--- src/rtl/mem_stage_if.sv ---
// Data-memory bus between the MEM stage (master) and a variable-latency memory (slave).
// req stays high for the whole access; ack is a single-cycle completion pulse.
interface mem_stage_if;
  logic        dmem_req;
  logic        dmem_we;
  logic [31:0] dmem_addr;
  logic [31:0] dmem_wdata;
  logic [31:0] dmem_rdata;
  logic        dmem_ack;

  modport master (
    output dmem_req, dmem_we, dmem_addr, dmem_wdata,
    input  dmem_rdata, dmem_ack
  );

  modport slave (
    input  dmem_req, dmem_we, dmem_addr, dmem_wdata,
    output dmem_rdata, dmem_ack
  );
endinterface

--- src/rtl/mem_stage.sv ---
// MEM stage of the 5-stage RISC-V pipeline: req/ack data-memory access with timeout abort,
// upstream stall and MEM/WB registers. Optional alignment check: MEM_STAGE_MISALIGN_CHECK_EN.
module mem_stage #(
  parameter int TIMEOUT = 16,
  parameter int CNT_W   = 5
) (
  input  logic             clk,
  input  logic             reset,
  input  logic [31:0]      alu_result_in,
  input  logic [31:0]      reg2_in,
  input  logic [4:0]       rd_in,
  input  logic             mem_read_in,
  input  logic             mem_write_in,
  input  logic             reg_write_in,
  input  logic             mem_to_reg_in,
  mem_stage_if.master      dmem,
  output logic             stall,
  output logic [31:0]      alu_result_out,
  output logic [31:0]      mem_data_out,
  output logic [4:0]       rd_out,
  output logic             reg_write_out,
  output logic             mem_to_reg_out,
  output logic             bus_err,
  output logic             misalign_err
);

  typedef enum logic {
    IDLE   = 1'b0,
    ACCESS = 1'b1
  } state_t;

  localparam logic [CNT_W-1:0] CNT_LAST = CNT_W'(TIMEOUT - 1);
  localparam logic [CNT_W-1:0] CNT_ONE  = CNT_W'(1);

  state_t           state_r;
  logic [CNT_W-1:0] cnt_r;
  logic             bus_err_r;
  logic             misalign_err_r;

  logic             mem_op_s;
  logic             in_access_s;
  logic             timeout_hit_s;
  logic             read_done_s;
  logic             misalign_s;
  logic             stall_s;

  // Access decode, timeout detection and upstream stall
  always_comb begin
    mem_op_s      = mem_read_in | mem_write_in;
    in_access_s   = (state_r == ACCESS);
    timeout_hit_s = in_access_s & ~dmem.dmem_ack & (cnt_r == CNT_LAST);
    // A read+write combination is a write, so it never loads data.
    read_done_s   = in_access_s & dmem.dmem_ack & mem_read_in & ~mem_write_in;
`ifdef MEM_STAGE_MISALIGN_CHECK_EN
    misalign_s    = (state_r == IDLE) & mem_op_s & (alu_result_in[1:0] != 2'b00);
`else
    misalign_s    = 1'b0;
`endif
    stall_s       = mem_op_s & ~misalign_s & ~(in_access_s & (dmem.dmem_ack | timeout_hit_s));
  end

  assign stall           = stall_s;
  assign dmem.dmem_req   = in_access_s;
  assign dmem.dmem_we    = mem_write_in;
  assign dmem.dmem_addr  = alu_result_in;
  assign dmem.dmem_wdata = reg2_in;
  assign bus_err         = bus_err_r;
  assign misalign_err    = misalign_err_r;

  // Access FSM with its ACCESS-cycle counter
  always_ff @(posedge clk or posedge reset) begin
    if (reset) begin
      state_r <= IDLE;
      cnt_r   <= '0;
    end else begin
      case (state_r)
        IDLE: begin
          cnt_r <= '0;
          if (mem_op_s & ~misalign_s) begin
            state_r <= ACCESS;
          end else begin
            state_r <= IDLE;
          end
        end
        ACCESS: begin
          if (dmem.dmem_ack | timeout_hit_s) begin
            state_r <= IDLE;
            cnt_r   <= '0;
          end else begin
            state_r <= ACCESS;
            cnt_r   <= cnt_r + CNT_ONE;
          end
        end
        default: begin
          state_r <= IDLE;
          cnt_r   <= '0;
        end
      endcase
    end
  end

  // MEM/WB pipeline registers and error pulses
  always_ff @(posedge clk or posedge reset) begin
    if (reset) begin
      alu_result_out <= 32'h0000_0000;
      mem_data_out   <= 32'h0000_0000;
      rd_out         <= 5'd0;
      reg_write_out  <= 1'b0;
      mem_to_reg_out <= 1'b0;
      bus_err_r      <= 1'b0;
      misalign_err_r <= 1'b0;
    end else begin
      bus_err_r      <= timeout_hit_s;
      misalign_err_r <= misalign_s;
      if (stall_s) begin
        rd_out         <= 5'd0;
        reg_write_out  <= 1'b0;
        mem_to_reg_out <= 1'b0;
      end else if (timeout_hit_s | misalign_s) begin
        // Aborted or rejected accesses retire without any write-back.
        alu_result_out <= alu_result_in;
        rd_out         <= misalign_s ? 5'd0 : rd_in;
        reg_write_out  <= 1'b0;
        mem_to_reg_out <= 1'b0;
      end else begin
        alu_result_out <= alu_result_in;
        rd_out         <= rd_in;
        reg_write_out  <= reg_write_in;
        mem_to_reg_out <= mem_to_reg_in;
        if (read_done_s) begin
          mem_data_out <= dmem.dmem_rdata;
        end else begin
          mem_data_out <= mem_data_out;
        end
      end
    end
  end

endmodule
--- src/flat_wrapper.sv ---
// flat-port wrapper written by rule: the top's interface ports become plain ports
module mem_stage_flat 
#(
  parameter int TIMEOUT = 16,
  parameter int CNT_W   = 5
)
  (clk, reset, alu_result_in, reg2_in, rd_in, mem_read_in, mem_write_in, reg_write_in, mem_to_reg_in, stall, alu_result_out, mem_data_out, rd_out, reg_write_out, mem_to_reg_out, bus_err, misalign_err, dmem_dmem_req, dmem_dmem_we, dmem_dmem_addr, dmem_dmem_wdata, dmem_dmem_rdata, dmem_dmem_ack);
  mem_stage_if dmem_i ();
  input  logic clk;
  input  logic reset;
  input  logic [31:0] alu_result_in;
  input  logic [31:0] reg2_in;
  input  logic [4:0] rd_in;
  input  logic mem_read_in;
  input  logic mem_write_in;
  input  logic reg_write_in;
  input  logic mem_to_reg_in;
  output logic stall;
  output logic [31:0] alu_result_out;
  output logic [31:0] mem_data_out;
  output logic [4:0] rd_out;
  output logic reg_write_out;
  output logic mem_to_reg_out;
  output logic bus_err;
  output logic misalign_err;
  output wire logic [$bits(dmem_i.dmem_req)-1:0] dmem_dmem_req;
  output wire logic [$bits(dmem_i.dmem_we)-1:0] dmem_dmem_we;
  output wire logic [$bits(dmem_i.dmem_addr)-1:0] dmem_dmem_addr;
  output wire logic [$bits(dmem_i.dmem_wdata)-1:0] dmem_dmem_wdata;
  input wire logic [$bits(dmem_i.dmem_rdata)-1:0] dmem_dmem_rdata;
  input wire logic [$bits(dmem_i.dmem_ack)-1:0] dmem_dmem_ack;
  assign dmem_dmem_req = dmem_i.dmem_req;
  assign dmem_dmem_we = dmem_i.dmem_we;
  assign dmem_dmem_addr = dmem_i.dmem_addr;
  assign dmem_dmem_wdata = dmem_i.dmem_wdata;
  assign dmem_i.dmem_rdata = dmem_dmem_rdata;
  assign dmem_i.dmem_ack = dmem_dmem_ack;
  mem_stage #(.TIMEOUT(TIMEOUT), .CNT_W(CNT_W)) u_core (.clk(clk), .reset(reset), .alu_result_in(alu_result_in), .reg2_in(reg2_in), .rd_in(rd_in), .mem_read_in(mem_read_in), .mem_write_in(mem_write_in), .reg_write_in(reg_write_in), .mem_to_reg_in(mem_to_reg_in), .dmem(dmem_i), .stall(stall), .alu_result_out(alu_result_out), .mem_data_out(mem_data_out), .rd_out(rd_out), .reg_write_out(reg_write_out), .mem_to_reg_out(mem_to_reg_out), .bus_err(bus_err), .misalign_err(misalign_err));
endmodule
--- config.mk ---
export PLATFORM = ihp-sg13g2
export DESIGN_NAME = mem_stage_flat
export DESIGN_NICKNAME = d
export VERILOG_FILES = /design/src/rtl/mem_stage_if.sv /design/src/rtl/mem_stage.sv /design/src/flat_wrapper.sv
export SDC_FILE = /design/constraint.sdc
export NUM_CORES = 1
export LEC_CHECK = 0
export ABC_AREA = 1
export BUFFER_PORTS_ARGS = -buffer_cell sg13g2_buf_4
export CAP_MARGIN = 20
export CORE_AREA = 18 18 133 136
export CTS_CLUSTER_SIZE = 4
export DETAILED_ROUTE_END_ITERATION = 8
export DIE_AREA = 0 0 151 154
export PLACE_DENSITY = 0.86
export SYNTH_ARGS = -nofsm -noshare
export SYNTH_HDL_FRONTEND = slang
export SYNTH_SLANG_ARGS = --single-unit
--- constraint.sdc ---
create_clock -name clk -period 4 [get_ports clk]
set_clock_uncertainty 0.1 [all_clocks]
set_input_delay 0.2 -clock clk [delete_from_list [all_inputs] [get_ports clk]]
set_output_delay 0.2 -clock clk [all_outputs]
set_load 0.02 [all_outputs]
==> summary.md, run 1 <==
| Metric | Value |
|---|---|
| Status | finished with violations |
| Failing checks | max-fanout violations |
| Peak Freq | 520.6 MHz |
| RePlAce Congestion | 0.5830 |
| Share of cells above drive strength 1 | 36.93% |
| Worst r2r path cells | 9 |
| FF-to-FF setup slack | 2380 ps |
| First-pass GRT wire length | 26550 um |
| WP data arrival | 1620 ps |
| Port Buffers | ~180 |
| Insertion delay to the later sink of the worst-skew pair | 330 ps |
| Worst path cell trace | nand2_1 -> nor2b_2 -> nand3_1 -> nand2_2 -> nand2_2 -> buf_1 -> buf_1 -> buf_4 |
| RSZ-0062 raised after global routing | no |
| Top cells by count, synth | dfrbpq_1 (78), buf_1 (74), nand2_1 (68), nand3_1 (33), mux2_1 (32) |
| Multi-input gate area | around 1600 sq um |
| Worst Setup End Kind | primary output |
| GRT Residual Overflow | 0 |
| Register area | ~3800 sq um |
| Residual DRC count | 0 |
| Via Count | 2970 |
| First-pass iteration count of the detailed router | 4 |
| Max-fanout violation count | 1 |
| Detailed Place HPWL | 12710 um |
| Post-synth top area share | 63.02% |
| Sw Share | 23.59% |
| Root Buffer | buf_4 |
| Clock power share | 19.0% |
| Startpoint types | flip-flop |
| Crit Path Class | reg -> out |
| Min Tclk post-route | between 1500 and 2000 ps |
| Worst hold path type | in -> reg |
| Initial antenna violation count | 0 |
| Detailed router's first-iteration violation count | 144 |
| Num Clock Sinks | 78 |
| # diodes | 0 |
| Num rows | 30 |
| Clock transition at path regs | 30 ps |
| Worst Hold Launch | dmem_dmem_ack |
| Fin crit share | 48.02% |
| P&R area growth vs syn | 63.02% |
| H-tree Lvls | 4 |
| Clock Tree Buf Depth | 2 |
| Ys flop type | dfrbpq_1 |
| Die ar. | 23250 sq um |
| Post-CTS Resized | 0 |
| Int Pwr | 2015 uW |
| Die width | 151 um |
| Slew headroom | 83.41% |
| Vias per inst | 5.430 |
| Buf+Inv Stages, Crit Path | 3 |
| Area leader, netlist | dfrbpq_1 |
| Post-CTS Setup Inserts | 0 |
| Gate count of the mapped netlist | around 330 |
| Final Hold Viols | 0 |
| CTS Buf Count | 17 |
| Synth Cell Area | 6064 sq um |
| Sequential-to-total area share from yosys stat | 63.02% |
| Total core area | ~13000 sq um |
| Final Slew Violations | 0 |
| Synth top area cells | dfrbpq_1 (63%), mux2_1 (9.6%), buf_1 (8.9%), nand2_1 (8.1%), nand3_1 (4.9%) |
| CTS tree | done |
| Hold endpoint | u_core.dmem.dmem_req$_DFF_PP0_ |
| Cells on Worst Hold Path | 4 |
| Tapcells | 0 |
| TNS Setup | 0 ps |
| Most numerous cell in the Yosys netlist | dfrbpq_1 |
| Part of the power in registers | 54.0% |
| VDD IR max | 0.003866 V |
| Number of synthesized register bits | between 70 and 80 |
| Final setup viols | 0 |
| Crit-path max FO | 8 |
| Largest net degree at the start of global routing | 17 |
| Crit-path max cell delay | 190 ps |
| Switch Pwr | 622.3 uW |
| FF-to-FF End | u_core.alu_result_out[29]$_DFFE_PP0N_ |
| Max-Cap Viols | 0 |
| Die H | 154 um |
| Post-DRT Antenna Nets | 0 |
| Gate power share | 27.0% |
| Pre-CTS setup slack | 2410 ps |
| CP delay by family, top | simple AND/OR/NAND/NOR gates |
| Setup ws final | around 2100 ps |
| Hold-fix buffers, CTS | slightly above 70 |
| Worst EP required | between 3000 and 4000 ps |
| Wire length per cell | around 33 um |
| NumNets Final | 655 |
| Cell variety after synth | 16 |
| Leakage power | 0.3130 uW |
| Avg Inst Size Synth | 18.60 sq um |
| Aggregate global-route resource usage | approximately a tenth |
| Yosys warns | 1 |
| Final wirelength | 18180 um |
| Vias in the first global route | 3224 |
| Reg-to-reg startpoint | u_core.cnt_r[0]$_DFF_PP0_ |
| Pin slew with the least headroom to its limit | 415.9 ps |
| Fill cells | approximately 490 |
| Power density over the cells | ~270 nW/um^2 |
| Post-synth net total | roughly 430 |
| Highest-delay cell along the critical path | dfrbpq_1 |
| Ports | 248 |
| Initial core utilization | 46.61% |
how the worst max path moves through the flow:
stage               slack, ps                       from                                    end  depth (start not counted)
finish                   2080  u_core.cnt_r[0]$_DFF_PP0_                                  stall                          8
global route             1870  u_core.cnt_r[0]$_DFF_PP0_                                  stall                          8
CTS                      2080  u_core.cnt_r[0]$_DFF_PP0_                                  stall                          8
detailed placement       2410                mem_read_in  u_core.alu_result_out[29]$_DFFE_PP0N_                          7
global placement         2460                mem_read_in  u_core.alu_result_out[27]$_DFFE_PP0N_                          7
floorplan                2140                      reset   u_core.alu_result_out[0]$_DFFE_PP0N_                          1
worst reg2reg max path, stage delays in order, from the launching register on:
cell and delay, ps:
dfrbpq_1 190, nand2_1 90, nor2b_2 100, nand3_1 170, nand2_2 140, buf_1 180
buf_1 170, buf_1 190, nand3_1 110, nand2_1 50
cell usage in the layout, fill, tap and decap left out, drive strengths merged:
cell / synthesis / layout
nor3: 6 / 6
tielo: 1 / 1
nand2: 70 / 70
nor2: 6 / 6
nand4: 1 / 1
dlygate4sd3: 0 / 71
buf: 81 / 229
dfrbpq: 78 / 78
a21oi: 1 / 1
mux2: 32 / 32
nand3: 33 / 33
o21ai: 1 / 1
inv: 10 / 12
nor2b: 6 / 6
area by class of cell:
cell class	instances	share of cell area, %
Tie cell	1	0.07342
Sequential cell	78	38.66
Inverter	10	0.5507
Clock inverter	2	0.1101
Clock buffer	17	3.965
Multi-Input combinational cell	156	15.99
Timing Repair Buffer	283	40.66
sequential cells by signal, indices dropped and copies added (netlist names):
name	count
u_core.alu_result_out	32
u_core.mem_data_out	32
u_core.cnt_r	5
u_core.rd_out	5
u_core.bus_err	1
u_core.dmem.dmem_req	1
u_core.mem_to_reg_out	1
u_core.reg_write_out	1
per-stage QoR:
stage | hold slack [ps] | total power (uW) | cell area, sq um | std cells | utilization, %
finish | 21.59 | 2638 | 9885 | 547 | 75.98
global route | 10.76 | 2734 | 9885 | 547 | 75.98
CTS | 7.200 | 2626 | 9885 | 547 | 75.98
detailed placement | 164.0 | 2078 | 8323 | 457 | 63.97
global placement | 155.9 | 2061 | 8323 | 457 | 63.97
floorplan | 146.3 | 1710 | 6064 | 326 | -
routing by layer:
layer   routed length [um]  track usage, %
Metal2                9839           27.03
Metal3                7963           16.15
Metal4                 373          0.3652
Metal5                   0               0
kinds of logic after synthesis:
logic type	Yosys count	share of synthesized area, %
AND/OR/NAND/NOR	122	16.19
multiplexers	32	9.575
AO/OA/AOI/OAI	2	0.2992
other	1	0.1197
flip-flops	78	63.02
buffers and inverters	91	10.80
power by group through the flow:
stage                     registers, uW  clock network, uW  logic [uW]
final                              1420                502         712
after floorplan                    1530                  0         184
after global placement             1420                  0         644
after global routing               1440                539         756
after detailed placement           1420                  0         653
after CTS                          1420                508         702
Power figures use the tool's default switching activity.
==> inputs of run 2 (changes only) <==
CORE_AREA = 18 18 137 140   (was 18 18 133 136)
DIE_AREA = 0 0 155 158   (was 0 0 151 154)
PLACE_DENSITY = 0.81   (was 0.86)
clock period = 1.86 ns   (was 4 ns; I/O delays follow)
==> run 2 against run 1 <==
The run still ends with max-fanout violations unresolved. First-iteration DRC count grew 6.9%. Via count shrank 0.13%. Worst setup slack lost 1900 ps. Sequential cell count is the same. Non-clock buffer count grew 3. Sequential power grew 110%. Final area grew 0.37%. Cell count grew 0.55%. Global-route usage shrank 0.82 points. Total power grew 110%. Largest power group unchanged.
==> summary.md, run 2 (synthesis results as in run 1) <==
| Metric | Value |
|---|---|
| Status | finished with violations |
| Failing checks | max-fanout violations |
| Final Instance Area | 9921 sq um |
| Worst Setup End Kind | primary output |
| Fin crit share | 87.89% |
| Final Slew Violations | 0 |
| Multi-input gate area | 1580 sq um |
| Worst hold path type | in -> async |
| Crit Path Class | reg -> out |
| Fill cells | 597 |
| Worst r2r path cells | 9 |
| Power density over the cells | 569.7 nW/um^2 |
| RePlAce Congestion | 0.5810 |
| Min Tclk post-route | 1635 ps |
| VDD IR max | 0.006996 V |
| Pin slew with the least headroom to its limit | about 340 ps |
| Num rows | 32 |
| RSZ-0062 raised after global routing | no |
| WP data arrival | 1440 ps |
| Die ar. | 24490 sq um |
| Die H | 158 um |
| Worst EP required | 1670 ps |
| Most frequent cells in the layout | buf_4 (183), dfrbpq_1 (78), dlygate4sd3_1 (72) |
| Leakage power | a little under 0.4 uW |
| Max-fanout violation count | 1 |
| Peak Freq | 611.7 MHz |
| Final wirelength | 17570 um |
| Tapcells | 0 |
| Wire length per cell | around 32 um |
| Fin Hold WS | 8.111 ps |
| Commonest non-fill, non-tap cell in the layout | buf_4 |
| Slew headroom | between 80% and 90% |
| First-pass iteration count of the detailed router | 4 |
| Root Buffer | buf_4 |
| Clock power share | a little under a fifth |
| Startpoint types | flip-flop |
| First-pass GRT wire length | approximately 26000 um |
| Biggest regs | u_core.alu_result_out x32, u_core.mem_data_out x32 |
| Final Hold Viols | 0 |
| Dpl cells | 459 |
| Largest net degree at the start of global routing | 17 |
| Post-Layout Cell Count | 550 |
| Max-Cap Viols | 0 |
| Num Clock Sinks | 78 |
| Via Count | 2966 |
| Insertion delay to the later sink of the worst-skew pair | 330 ps |
| Int Pwr | approximately 4300 uW |
| Initial core utilization | 42.28% |
| Vias per inst | 5.393 |
| Switch Pwr | 1314 uW |
| Register area | 3821 sq um |
| Post-DRT Antenna Nets | 0 |
| CTS tree | done |
| Gate power share | 27.0% |
| Total core area | ~14000 sq um |
| Residual DRC count | 0 |
| Sw Share | 23.26% |
| Finished Core Util | 69.18% |
| Dpl cell area | 8343 sq um |
| GRT Residual Overflow | 0 |
| Clock transition at path regs | 30 ps |
| Detailed router's first-iteration violation count | 154 |
| NumNets Final | 658 |
| Vias in the first global route | roughly 3100 |
| Final setup viols | 0 |
| H-tree Lvls | 4 |
| Initial antenna violation count | 0 |
| Die width | ~160 um |
| Detailed Place HPWL | 12730 um |
| P&R area growth vs syn | 63.61% |
| Clock Tree Buf Depth | 2 |
| # diodes | 0 |
| Part of the power in registers | a little over half |
| Aggregate global-route resource usage | 9.805% |
| CTS Buf Count | 17 |
| Port Buffers | 182 |
| Share of cells above drive strength 1 | 37.27% |
| Crit-path max FO | 8 |
| Post-CTS Setup Inserts | 0 |
| Ports | 248 |
| TNS Setup | 0 ps |
-- run 2: changes by cell type in the layout (fill, tap and decap cells not counted), sizes merged --
cell	change
dlygate4sd3	+1
buf	+2
-- run 2: final cells by class --
class,instances,share of cell area [%]
Timing Repair Buffer,286,40.87
Sequential cell,78,38.52
Tie cell,1,0.07315
Clock inverter,2,0.1097
Multi-Input combinational cell,156,15.93
Inverter,10,0.5486
Clock buffer,17,3.950
-- run 2: critical path, cell delays in order (launching register included) --
cell	delay, ps
dfrbpq_1	210
nand2_1	100
nor2b_2	90
nand3_1	150
nand2_2	130
nand2_2	130
buf_1	180
buf_4	120
-- run 2: final timing paths --
kind	from	end	slack, ps
hold / removal	reset	u_core.alu_result_out[29]$_DFFE_PP0N_	8
setup reg to reg	u_core.cnt_r[0]$_DFF_PP0_	u_core.alu_result_out[28]$_DFFE_PP0N_	410
setup / recovery	u_core.cnt_r[0]$_DFF_PP0_	stall	230
min in group clk	mem_write_in	u_core.dmem.dmem_req$_DFF_PP0_	80
hold reg to reg	u_core.cnt_r[4]$_DFF_PP0_	u_core.cnt_r[4]$_DFF_PP0_	190
max in group asynchronous	reset	u_core.cnt_r[1]$_DFF_PP0_	1200
-- run 2: power by group through the flow --
stage / Sequential [uW] / Clock (uW) / Combinational (uW)
5_1_grt: 3090 / 1150 / 1620
3_5_place_dp: 3060 / 0 / 1410
2_1_floorplan: 3280 / 0 / 396
4_1_cts: 3040 / 1080 / 1520
6_report: 3050 / 1070 / 1530
3_3_place_gp: 3040 / 0 / 1400
-- run 2: through the flow --
| stage | total power [uW] | setup slack, ps |
|---|---|---|
| after CTS | 5649 | 187.3 |
| after floorplan | 3677 | 104.6 |
| after global routing | 5860 | 23.21 |
| after detailed placement | 4473 | 415.2 |
| final | 5652 | 225.2 |
| after global placement | 4445 | 548.4 |
-- run 2: repair_timing --
item                                   in CTS  in global routing
hold buffers                               72                  0
endpoints found under the hold margin      78                  0
gates resized for setup                     0                  0
-- run 2: per-layer routing --
metal / global-route usage (%) / wire [um] / up-vias
Metal1: - / - / 1500
Metal2: 26.18 / 9587 / 1394
Metal3: 14.40 / 7713 / 72
Metal4: 0.2313 / 272 / 0
Metal5: 0 / 0 / -
==> inputs of run 3 (changes only) <==
TNS_END_PERCENT = 100   (was unset)
clock period = 1.7 ns   (was 1.86 ns; I/O delays follow)
==> run 3 against run 2 <==
The run still ends with max-fanout violations unresolved. Via count is 1.4% lower. Final area up 0.44%. First-iteration DRC count is 0.65% lower. Sequential power rose by 9.5%. Global-route usage decreased by 0.13 points. Sequential share of layout area fell by 0.17 points. Total power is 9.6% higher. Largest cell class unchanged.
==> summary.md, run 3 (synthesis results as in run 1) <==
| Metric | Value |
|---|---|
| Cells on Worst Hold Path | 0 |
| Residual DRC count | 0 |
| Worst Hold Launch | reg2_in[15] |
| Biggest regs | u_core.alu_result_out x32, u_core.mem_data_out x32 |
| Initial antenna violation count | 0 |
| Peak Freq | 657.2 MHz |
| RSZ-0062 raised after global routing | no |
| Worst Setup End Kind | primary output |
| Insertion delay to the later sink of the worst-skew pair | about 330 ps |
| Pin slew with the least headroom to its limit | 465.8 ps |
| Crit Path Class | reg -> out |
| Root Buffer | buf_4 |
| Failing checks | max-fanout violations |
| Pre-CTS setup slack | 281.7 ps |
| Hold endpoint | dmem_dmem_wdata[15] |
| Max-fanout violation count | 1 |
| Num Clock Sinks | 78 |
| P&R area growth vs syn | 64.33% |
| Die H | 158 um |
| Clock transition at path regs | ~30 ps |
| Reg-to-reg startpoint | u_core.cnt_r[0]$_DFF_PP0_ |
| Worst EP required | 1510 ps |
| Tapcells | 0 |
| Final wirelength | 17130 um |
| Worst r2r path cells | 9 |
| GRT Residual Overflow | 0 |
| Die ar. | 24490 sq um |
| Final setup viols | 0 |
| RePlAce Congestion | 0.5804 |
| First-pass iteration count of the detailed router | 4 |
| Fin Hold WS | 70.02 ps |
| Leakage power | 0.3922 uW |
| TNS Setup | 0 ps |
| Most frequent cells in the layout | buf_4 (183), dfrbpq_1 (78), dlygate4sd3_1 (73) |
| FF-to-FF End | u_core.alu_result_out[27]$_DFFE_PP0N_ |
| Final Slew Violations | 0 |
| First-pass GRT wire length | 25470 um |
| Fin crit share | 89.50% |
| Vias per inst | 5.278 |
| Ports | between 200 and 250 |
| Final Hold Viols | 0 |
| Startpoint types | flip-flop |
| NumNets Final | roughly 660 |
| Max-Cap Viols | 0 |
| Detailed Place HPWL | 12670 um |
| Slew headroom | 81.42% |
| VDD IR max | 0.006958 V |
| Finished Core Util | a little over two thirds |
| Die width | 155 um |
| Vias in the first global route | 3206 |
| Wire length per cell | 30.92 um |
| Worst hold path type | in -> out |
| Post-DRT Antenna Nets | 0 |
| Aggregate global-route resource usage | 9.673% |
| Largest net degree at the start of global routing | 17 |
| Crit-path max FO | 8 |
| Initial core utilization | 42.28% |
| # diodes | 0 |
| Setup ws final | 178.5 ps |
| H-tree Lvls | 4 |
| Detailed router's first-iteration violation count | ~150 |
| Via Count | 2924 |
| Clock Tree Buf Depth | 2 |
| CTS Buf Count | 17 |
| FF-to-FF setup slack | 310 ps |
| WP data arrival | around 1300 ps |
| Share of cells above drive strength 1 | 37.55% |
| Port Buffers | 182 |
| Commonest non-fill, non-tap cell in the layout | buf_4 |
| Min Tclk post-route | 1522 ps |
| Status | finished with violations |
| Power density over the cells | 621.9 nW/um^2 |
| Total core area | 14340 sq um |
| CTS tree | done |
| Num rows | 32 |
| Total Power | 6197 uW |
[run 3: cell count changes in the layout (fill, tap and decap cells not counted), sizes merged]
cell	change
buf	+3
dlygate4sd3	+1
[run 3: worst max path at each step]
stage	depth (start not counted)	from	slack [ps]	endpoint
after floorplan	1	reset	630	u_core.alu_result_out[0]$_DFFE_PP0N_
after global placement	8	u_core.cnt_r[0]$_DFF_PP0_	420	u_core.alu_result_out[30]$_DFFE_PP0N_
after detailed placement	9	u_core.cnt_r[0]$_DFF_PP0_	280	u_core.alu_result_out[27]$_DFFE_PP0N_
after CTS	7	u_core.cnt_r[0]$_DFF_PP0_	70	stall
after global routing	7	u_core.cnt_r[0]$_DFF_PP0_	20	stall
final	7	u_core.cnt_r[0]$_DFF_PP0_	180	stall
[run 3: per-stage QoR]
stage	cell area, sq um	cells
global placement	8354	460
detailed placement	8354	460
global route	9965	554
CTS	9948	552
floorplan	6066	326
finish	9965	554
[run 3: layer usage]
layer	wire length, um	share of wire [%]	global-route usage [%]
Metal4	350	2.0	0.3277
Metal5	0	0	0
Metal3	8046	47	15.22
Metal2	8735	51	24.36
[run 3: critical path, cell delays in order, from the launching register on]
cell and delay (ps):
dfrbpq_1 190, nand2_1 90, nor2b_2 90, nand3_1 160, nand2_2 90, nand2_2 110
buf_2 160, buf_4 110
[run 3: area by class of cell]
cell class | instances | area, sq um
clock buffer | 17 | 391.9
clock inverter | 2 | 10.89
fill | 589 | 4376
inverter | 10 | 56.25
multi-input combinational | 156 | 1580
sequential | 78 | 3821
tie | 1 | 7.258
timing repair buffer | 290 | 4097
[run 3: what timing repair did]
item / 4_1_cts / 5_1_grt
hold endpoints to repair: 79 / 0
hold buffers: 73 / 0
setup buffers: 0 / 2
endpoints found under the setup margin: 0 / 1
gates resized for setup: 0 / 1
[run 3: report_power, final]
part / total (uW) / switching [uW] / internal [uW]
Combinational: 1680 / 784 / 895
Clock: 1180 / 466 / 712
Sequential: 3340 / 199 / 3140
